$ cat src/rtl/butterfly_twiddle_pipe.sv
// Radix-2 DIT butterfly with twiddle multiply: x0 = a + b*W, x1 = a - b*W.
// Four-stage pipeline under one global enable; trivial twiddles bypass the multiplier.
module butterfly_twiddle_pipe #(
  parameter int LOG2N     = 6,
  parameter int DW        = 16,
  parameter int TW_W      = 17,
  parameter int OUT_GROW  = 0,
  parameter int USE_ROUND = 1
) (
  input  logic                         clk,
  input  logic                         rst_n,
  input  logic                         in_valid,
  output logic                         in_ready,
  input  logic signed [DW-1:0]         in_a_i,
  input  logic signed [DW-1:0]         in_a_q,
  input  logic signed [DW-1:0]         in_b_i,
  input  logic signed [DW-1:0]         in_b_q,
  input  logic [LOG2N-2:0]             in_k,
  input  logic                         in_inv,
  input  logic                         in_scale,
  output logic                         out_valid,
  input  logic                         out_ready,
  output logic signed [DW+OUT_GROW-1:0] out_x0_i,
  output logic signed [DW+OUT_GROW-1:0] out_x0_q,
  output logic signed [DW+OUT_GROW-1:0] out_x1_i,
  output logic signed [DW+OUT_GROW-1:0] out_x1_q,
  output logic                         out_sat,
  output logic                         sat_sticky,
  input  logic                         sat_clr
);

  localparam int N    = 1 << LOG2N;
  localparam int HALF = N / 2;
  localparam int KW   = LOG2N - 1;
  localparam int PW   = DW + TW_W;
  localparam int SW   = PW + 1;
  localparam int SH   = TW_W - 2;
  localparam int BW   = DW + 1;
  localparam int AW   = DW + 2;
  localparam int OW   = DW + OUT_GROW;

  localparam logic [KW-1:0]        K_Q   = KW'(N / 4);
  localparam logic signed [SW-1:0] RND_M = (USE_ROUND != 0) ? SW'(1 << (SH - 1)) : SW'(0);
  localparam logic signed [AW-1:0] RND_S = (USE_ROUND != 0) ? AW'(1) : AW'(0);
  localparam logic signed [AW-1:0] OMAX  = AW'((1 << (OW - 1)) - 1);
  localparam logic signed [AW-1:0] OMIN  = AW'(-(1 << (OW - 1)));

  typedef struct packed {
    logic signed [DW-1:0] ai;
    logic signed [DW-1:0] aq;
    logic signed [DW-1:0] bi;
    logic signed [DW-1:0] bq;
    logic                 inv;
    logic                 scale;
    logic                 k0;
    logic                 kq;
  } s_ctl_t;

  // Quarter-wave Taylor series evaluated at elaboration; second quadrant by symmetry.
  function automatic logic signed [TW_W-1:0] tw_val(input int k, input bit want_sin);
    real x, term, c, s, v;
    int  kk, r;
    kk   = (k > N / 4) ? HALF - k : k;
    x    = 6.283185307179586 * real'(kk) / real'(N);
    term = 1.0;
    c    = 0.0;
    s    = 0.0;
    for (int n = 0; n < 24; n++) begin
      if (n > 0) term = term * x / real'(n);
      case (n % 4)
        0:       c = c + term;
        1:       s = s + term;
        2:       c = c - term;
        default: s = s - term;
      endcase
    end
    if (k > N / 4) c = -c;
    v = (want_sin ? s : c) * real'(1 << SH);
    r = (v >= 0.0) ? $rtoi(v + 0.5) : -$rtoi(0.5 - v);
    return TW_W'(r);
  endfunction

  function automatic logic [OW:0] sat_f(input logic signed [AW-1:0] v);
    if (v > OMAX)      return {1'b1, OMAX[OW-1:0]};
    else if (v < OMIN) return {1'b1, OMIN[OW-1:0]};
    else               return {1'b0, v[OW-1:0]};
  endfunction

  logic signed [TW_W-1:0] cos_tab [HALF];
  logic signed [TW_W-1:0] sin_tab [HALF];

  for (genvar g = 0; g < HALF; g++) begin : g_tw
    localparam logic signed [TW_W-1:0] C = tw_val(g, 1'b0);
    localparam logic signed [TW_W-1:0] S = tw_val(g, 1'b1);
    assign cos_tab[g] = C;
    assign sin_tab[g] = S;
  end

  logic                   ce;
  logic [4:1]             vld_pipe_q;
  s_ctl_t                 s1_d, s1_q, s2_q;
  logic signed [TW_W-1:0] cos_q, sin_q;
  logic signed [PW-1:0]   pci_d, psi_d, pcq_d, psq_d;
  logic signed [PW-1:0]   pci_q, psi_q, pcq_q, psq_q;
  logic signed [BW-1:0]   bwi_d, bwq_d, bwi_q, bwq_q;
  logic signed [DW-1:0]   s3_ai_q, s3_aq_q;
  logic                   s3_scale_q;
  logic signed [AW-1:0]   s4_sum [4];
  logic [OW:0]            s4_sat [4];
  logic                   sat_any;
  logic signed [OW-1:0]   x_q [4];
  logic                   out_sat_q, sat_sticky_q;

  assign ce       = !vld_pipe_q[4] || out_ready;
  assign in_ready = ce;

  always_comb begin
    s1_d       = '0;
    s1_d.ai    = in_a_i;
    s1_d.aq    = in_a_q;
    s1_d.bi    = in_b_i;
    s1_d.bq    = in_b_q;
    s1_d.inv   = in_inv;
    s1_d.scale = in_scale;
    s1_d.k0    = (in_k == '0);
    s1_d.kq    = (in_k == K_Q);
  end

  always_comb begin
    pci_d = PW'($signed(s1_q.bi)) * PW'(cos_q);
    psi_d = PW'($signed(s1_q.bi)) * PW'(sin_q);
    pcq_d = PW'($signed(s1_q.bq)) * PW'(cos_q);
    psq_d = PW'($signed(s1_q.bq)) * PW'(sin_q);
  end

  always_comb begin
    logic signed [SW-1:0] ti, tq;
    logic signed [BW-1:0] bi_x, bq_x;
    bi_x = BW'($signed(s2_q.bi));
    bq_x = BW'($signed(s2_q.bq));
    // Inverse twiddle is the conjugate: the sin terms flip sign.
    if (!s2_q.inv) begin
      ti = SW'(pci_q) + SW'(psq_q);
      tq = SW'(pcq_q) - SW'(psi_q);
    end else begin
      ti = SW'(pci_q) - SW'(psq_q);
      tq = SW'(pcq_q) + SW'(psi_q);
    end
    bwi_d = BW'((ti + RND_M) >>> SH);
    bwq_d = BW'((tq + RND_M) >>> SH);
    if (s2_q.k0) begin
      bwi_d = bi_x;
      bwq_d = bq_x;
    end else if (s2_q.kq) begin
      bwi_d = s2_q.inv ? -bq_x : bq_x;
      bwq_d = s2_q.inv ? bi_x  : -bi_x;
    end
  end

  always_comb begin
    s4_sum[0] = AW'(s3_ai_q) + AW'(bwi_q);
    s4_sum[1] = AW'(s3_aq_q) + AW'(bwq_q);
    s4_sum[2] = AW'(s3_ai_q) - AW'(bwi_q);
    s4_sum[3] = AW'(s3_aq_q) - AW'(bwq_q);
    for (int j = 0; j < 4; j++) begin
      if (s3_scale_q) s4_sum[j] = (s4_sum[j] + RND_S) >>> 1;
      s4_sat[j] = sat_f(s4_sum[j]);
    end
    sat_any = s4_sat[0][OW] | s4_sat[1][OW] | s4_sat[2][OW] | s4_sat[3][OW];
  end

  always_ff @(posedge clk or negedge rst_n) begin
    if (!rst_n) begin
      vld_pipe_q   <= '0;
      s1_q         <= '0;
      s2_q         <= '0;
      cos_q        <= '0;
      sin_q        <= '0;
      pci_q        <= '0;
      psi_q        <= '0;
      pcq_q        <= '0;
      psq_q        <= '0;
      bwi_q        <= '0;
      bwq_q        <= '0;
      s3_ai_q      <= '0;
      s3_aq_q      <= '0;
      s3_scale_q   <= 1'b0;
      x_q          <= '{default: '0};
      out_sat_q    <= 1'b0;
      sat_sticky_q <= 1'b0;
    end else begin
      if (ce) begin
        vld_pipe_q <= {vld_pipe_q[3:1], in_valid};
        s1_q       <= s1_d;
        cos_q      <= cos_tab[in_k];
        sin_q      <= sin_tab[in_k];
        s2_q       <= s1_q;
        pci_q      <= pci_d;
        psi_q      <= psi_d;
        pcq_q      <= pcq_d;
        psq_q      <= psq_d;
        bwi_q      <= bwi_d;
        bwq_q      <= bwq_d;
        s3_ai_q    <= s2_q.ai;
        s3_aq_q    <= s2_q.aq;
        s3_scale_q <= s2_q.scale;
        for (int j = 0; j < 4; j++) x_q[j] <= s4_sat[j][OW-1:0];
        out_sat_q  <= vld_pipe_q[3] & sat_any;
      end
      // A saturating result landing this cycle beats a simultaneous clear.
      if (ce && vld_pipe_q[3] && sat_any) sat_sticky_q <= 1'b1;
      else if (sat_clr)                   sat_sticky_q <= 1'b0;
    end
  end

  assign out_valid  = vld_pipe_q[4];
  assign out_x0_i   = x_q[0];
  assign out_x0_q   = x_q[1];
  assign out_x1_i   = x_q[2];
  assign out_x1_q   = x_q[3];
  assign out_sat    = out_sat_q;
  assign sat_sticky = sat_sticky_q;

endmodule

$ cat config.mk
export PLATFORM = ihp-sg13g2
export DESIGN_NAME = butterfly_twiddle_pipe
export DESIGN_NICKNAME = d
export VERILOG_FILES = /design/src/rtl/butterfly_twiddle_pipe.sv
export SDC_FILE = /design/constraint.sdc
export NUM_CORES = 2
export LEC_CHECK = 0
export ABC_AREA = 1
export ABC_CLOCK_PERIOD_IN_PS = 9500
export BUFFER_PORTS_ARGS = -buffer_cell sg13g2_buf_2
export CAP_MARGIN = 10
export CORE_MARGIN = 24
export CORE_UTILIZATION = 55
export DETAILED_ROUTE_END_ITERATION = 10
export GPL_TIMING_DRIVEN = 0
export HOLD_SLACK_MARGIN = 0.12
export PLACE_DENSITY = 0.78
export SETUP_SLACK_MARGIN = 0.5
export SLEW_MARGIN = 20
export SYNTH_ARGS = -nofsm -noshare
export SYNTH_HDL_FRONTEND = slang
export SYNTH_SLANG_ARGS = --single-unit
$ cat constraint.sdc
create_clock -name clk -period 9.5 [get_ports clk]
set_input_delay 0.95 -clock clk [delete_from_list [all_inputs] [get_ports clk]]
set_output_delay 0.95 -clock clk [all_outputs]
set_load 0.01 [all_outputs]
**Word-level counts from Yosys, hierarchy flattened**

Memories as Yosys holds them, arrays and structs flattened. A register that Yosys moved wholly into a read port is not among the register bits.
Cells that the tools add are included.

- Register bits: 401
- Latch bits: 0
- Bits in writable memories: 0
- Bits in read-only memories: 1088
- Bits of input ports: 76
- Word-level logic and storage cells: 98
- Memories kept: 2

- Add/sub/neg operators: 16
- $mul: 4
- Div/mod/pow operators: 0
- Order comparisons: 8
- Equal/unequal tests: 1
- Shift operators: 0
- Muxes and demuxes: 22
- Bitwise operators: 5
- Reductions and logical operators: 8

Memories:

| name | words | bits a word | read ports | clocked after Yosys merged registers in | wr ports | line | RTL |
|---|---|---|---|---|---|---|---|
| (no name shown) | 32 | 17 | 1 | 1 | 0 | 196 | `sin_q <= sin_tab[in_k];` |
| (no name shown) | 32 | 17 | 1 | 1 | 0 | 195 | `cos_q <= cos_tab[in_k];` |

Operators with widths:

| operator | count |
|---|---|
| 17-bit 2-to-1 mux | 14 |
| 16-bit by 17-bit multiplier with 32-bit output | 4 |
| 18-bit by 2-bit adder with 18-bit output (second input constant) | 4 |
| 18-bit by 16-bit > comparator with 1-bit output (second input constant) | 4 |
| 18-bit by 16-bit less-than comparator with 1-bit output (second input constant) | 4 |
| 18-bit 2-to-1 mux | 4 |
| 32-bit by 16-bit adder with 32-bit output (second input constant) | 2 |
| 32-bit adder | 2 |
| 32-bit 2-to-1 mux | 2 |
| 32-bit subtractor | 2 |
| 16-bit by 17-bit adder with 18-bit output | 2 |
| 16-bit by 17-bit subtractor with 18-bit output | 2 |
| 16-bit negator with 17-bit output | 2 |
| 5-bit NOT with 6-bit output | 1 |
| 5-bit equality test (second input constant) | 1 |
| 5-bit logical NOT | 1 |
| 1-bit logical NOT | 3 |
| 1-bit bitwise OR | 3 |
| 1-bit logical AND | 2 |
| 1-bit 2-to-1 mux | 2 |
| 2-bit nonzero test | 1 |
| 1-bit bitwise AND | 1 |
| 1-bit logical OR | 1 |

**Depth between registers and ports, before layout**

- Depth after elaboration: 11
- Gate-level depth with buffers: 50
- Gate-level depth less buffers: 48

**Worst setup path after synthesis**

No wires, ideal clock.

- Path kind: register to register
- Start: register sin_q[3]
- End: register psq_q[30]
- Setup time: 125 ps
- Data arrival time: 3333 ps
- Path slack: 6042 ps
- Stages on the path, launching flop included: 36
- Path buffers: 5
- Cells stage by stage: dfrbpq_1 -> buf_16 -> buf_16 -> buf_16 -> buf_8 -> nor2_1 -> xnor2_1 -> xnor2_1 -> xnor2_1 -> xor2_1 -> xor2_1 -> xor2_1 -> xor2_1 -> xor2_1 -> xor2_1 -> xor2_1 -> xnor2_1 -> xor2_1 -> inv_1 -> nand2_1 -> nor2b_2 -> nor2b_1 -> nand3_1 -> nand3_1 -> buf_2 -> nand3_1 -> nand2_2 -> nand2_2 -> nand2_1 -> nand3_1 -> nand2_2 -> nand2_2 -> nand2_1 -> nand2_2 -> nand2_2 -> a21oi_2

- Cells in the longest elaborated chain, start to end: 1

Ends and longest elaborated chain:

| item | line | RTL |
|---|---|---|
| start, declared | 102 | `logic signed [TW_W-1:0] cos_q, sin_q;` |
| 16-bit by 17-bit multiplier with 32-bit output | 133 | `psq_d = PW'($signed(s1_q.bq)) * PW'(sin_q);` |
| end signal, assigned | 201 | `psq_q <= psq_d;` |
| end, declared | 104 | `logic signed [PW-1:0] pci_q, psi_q, pcq_q, psq_q;` |

Every way passes these cells.
A chain may end at the register's enable or synchronous reset.

**Worst setup path in the final report**

- Start: register cos_q[1]
- End: register pci_q[26]

- Cells in the longest elaborated chain, start to end: 1

Ends and longest elaborated chain:

| item | line | RTL |
|---|---|---|
| start, declared | 102 |  |
| 16-bit by 17-bit multiplier with 32-bit output | 130 | `pci_d = PW'($signed(s1_q.bi)) * PW'(cos_q);` |
| end signal, assigned | 198 | `pci_q <= pci_d;` |
| end, declared | 104 |  |

Every way passes these cells.

==> qor.yml <==
area_growth_pct: 5.82
gp_congestion: 0.573
hold_path.class: "reg -> reg"
placed_area_sq_mm: 0.130
tightest_slew_ps: 641
cts_setup_buffers: 0
ioPinCount: 144
drv_fanout: 0
worstHoldPathCells: 2
rsz0062_at_grt: "false"
dp_hpwl_microns: 304000
detail_route.first_pass.iterations: 5
start_util: 0.556
finalCriticalPeriod_ps: 6200
grt_pass1_vias: 68026
grt_overflow: 0
wire_per_inst_microns: 30.4
arrival_ps: 6360
tapCellCount: 0
worst_setup_path_endpoint: "pci_q[26]$_DFFE_PN0P_"
slowest_stage: "buf_1"
synth.area.mux_share: 0.00607
antenna_found_initial: 6
dp_cells: 11658
routed_wl_microns: 357000
final_common_cell: "nand2_1"
ff2ff_path_depth: 35
die_h_microns: 526
nets: 11800
clock-sinks: 433
hold_buffers: 0
synth_comb_area_leader: "simple AND/OR/NAND/NOR gates"
drive_gt1_frac: 0.0854
synth_top_area_cell: "dfrbpq_1"
yosys.area.top_type_share: 0.169
final_max_slew_viol_count: 0
whs_ps: 293
syn_area_sq_mm: 0.125
ys_seq_elements: 433
syn_nets: 11179
layout_common_cells: "2093 x nand2_1, 1177 x inv_1, 1171 x xnor2_1"
synthCells: 11103
worstPathRequired_ps: 9660
cts_tree: "done"
synth-simple-area-share: 0.320
fp.dieW_microns: 526
cts_buffers: 64
dieArea_sq_mm: 0.276
rrSetupSlack_ps: 3300
relSlewSlack: 0.744
grt_pass1_wl_microns: 512000
cts_resized: 0
fin_area_sq_mm: 0.133
finClkSkew_ps: 26.2
ant_nets: 0
cp-end-kind: "register"
yosysSeqAreaShare: 0.169
drcViolationCount: 0
worst_path_most_repeated_cell: "nand3_1"
clock.fmax_ghz: 0.161
critPathLaunchType: "register"
critPathKind: "reg -> reg"
syn_area_per_cell_sq_um: 11.3
vias_per_cell: 6.32
grt_max_degree: 9
clkSlewWorstSetupHoldPaths_ps: 30
cp_slowest_stage_delay_ps: 400
h-tree-depth: 3
synth_xor_area_frac: 0.245
grt_use_total: 0.162
crit_path_start: "cos_q[1]$_DFFE_PN0P_"
synth_area_leaders: "dfrbpq_1 17%, xnor2_1 14%, nand2_1 12%"
crit-reg2reg-launch: "cos_q[1]$_DFFE_PN0P_"
drt_iter0_drc: 6339
io_buffers: 138
cp_max_fo: 8
maxCapViolations: 0
cts_root_buf: "buf_16"
fin_cells: 11728
finalHoldViolCount: 0
std_cell_rows: 125
synth.distinct_cells: 39
vias: 74109
min_from: "s2_q[40]$_DFFE_PN0P_"
clkLatencyLatePin_ps: 320
clockBufferDepth: 3
status: "finished, final reports clean"
ys.warnings.count: 1
r2r_end: "pci_q[26]$_DFFE_PN0P_"
fin_setup_tns_ps: 0
setup_viol: 0
fp.coreArea_sq_mm: 0.225
fin_crit_sh: 0.653
synth_compound_area_frac: 0.134
==> area by class of cell <==
class,instances,area (sq um)
Sequential cell,433,21200
Clock inverter,1,7.26
Buffer,607,9030
Multi-Input combinational cell,8843,88400
Clock buffer,66,2990
Antenna cell,3,16.3
Timing Repair Buffer,555,4280
Inverter,1220,6770
Fill cell,12956,92700
==> how the worst min path moves through the flow <==
stage	endpoint	slack [ps]
2_1_floorplan	pci_q[0]$_DFFE_PN0P_	270
3_5_place_dp	pcq_q[0]$_DFFE_PN0P_	280
4_1_cts	s2_q[53]$_DFFE_PN0P_	270
6_report	s2_q[40]$_DFFE_PN0P_	290
5_1_grt	s2_q[56]$_DFFE_PN0P_	280
3_3_place_gp	s2_q[24]$_DFFE_PN0P_	280
==> registers in the layout, summed over array words and instances (netlist names) <==
register    flops
vld_pipe_q      4
out_x0_q       16
s2_q           68
out_sat         1
pci_q          32
out_x1_q       16
psi_q          32
s1_q           67
cos_q          17
s3_aq_q        16
sin_q          16
bwq_q          17
out_x0_i       16
pcq_q          32
sat_sticky      1
psq_q          32
s3_scale_q      1
out_x1_i       16
s3_ai_q        16
bwi_q          17
==> stage by stage <==
stage                     setup slack, ps  utilization
after detailed placement             3550        0.575
after global routing                 3090        0.589
after CTS                            3530        0.589
after global placement               2660        0.562
after floorplan                      6040            -
final                                3300        0.589
==> Yosys cell counts <==
cell type and count:
a21o_1 219, a21oi_1 822, a21oi_2 23, a221oi_1 6
a22oi_1 135, and2_1 245, and2_2 2, and3_1 3
buf_1 228, buf_16 64, buf_2 134, buf_4 112
buf_8 69, dfrbpq_1 433, inv_1 1177, inv_16 1
inv_2 36, inv_4 6, mux2_1 42, nand2_1 2093
nand2_2 260, nand2b_1 338, nand2b_2 18, nand3_1 444
nand3b_1 24, nand4_1 16, nor2_1 1089, nor2_2 53
nor2b_1 249, nor2b_2 9, nor3_1 73, nor3_2 3
nor4_1 2, o21ai_1 516, or2_1 33, or2_2 4
or3_2 2, xnor2_1 1171, xor2_1 949
==> worst max-delay path: cells and delay by family, from the launching register on <==
kind / cells / cell delay, ps
AND/OR/NAND/NOR: 15 / 2090
buffers and inverters: 8 / 1770
flip-flops: 1 / 210
XOR/XNOR: 10 / 1740
AO/OA/AOI/OAI: 2 / 210
==> cells by family (layout without fill, tap and decap cells) <==
kind of cell           after synthesis  after routing
AND/OR/NAND/NOR                   4960           4960
XOR/XNOR                          2120           2120
flip-flops                         433            433
AO/OA/AOI/OAI                     1721           1721
multiplexers                        42             42
other                                0              3
buffers and inverters             1827           2449
==> layer usage <==
layer	GRT usage	vias up	wire length, microns
Metal3	0.259	4655	154000
Metal4	0.0350	229	46200
Metal2	0.363	33241	152000
Metal1	-	35984	-
Metal5	0.00358	-	4180
Power is not shown: default switching activity piles up to over one toggle a cycle in this logic, so the estimate is an artifact.
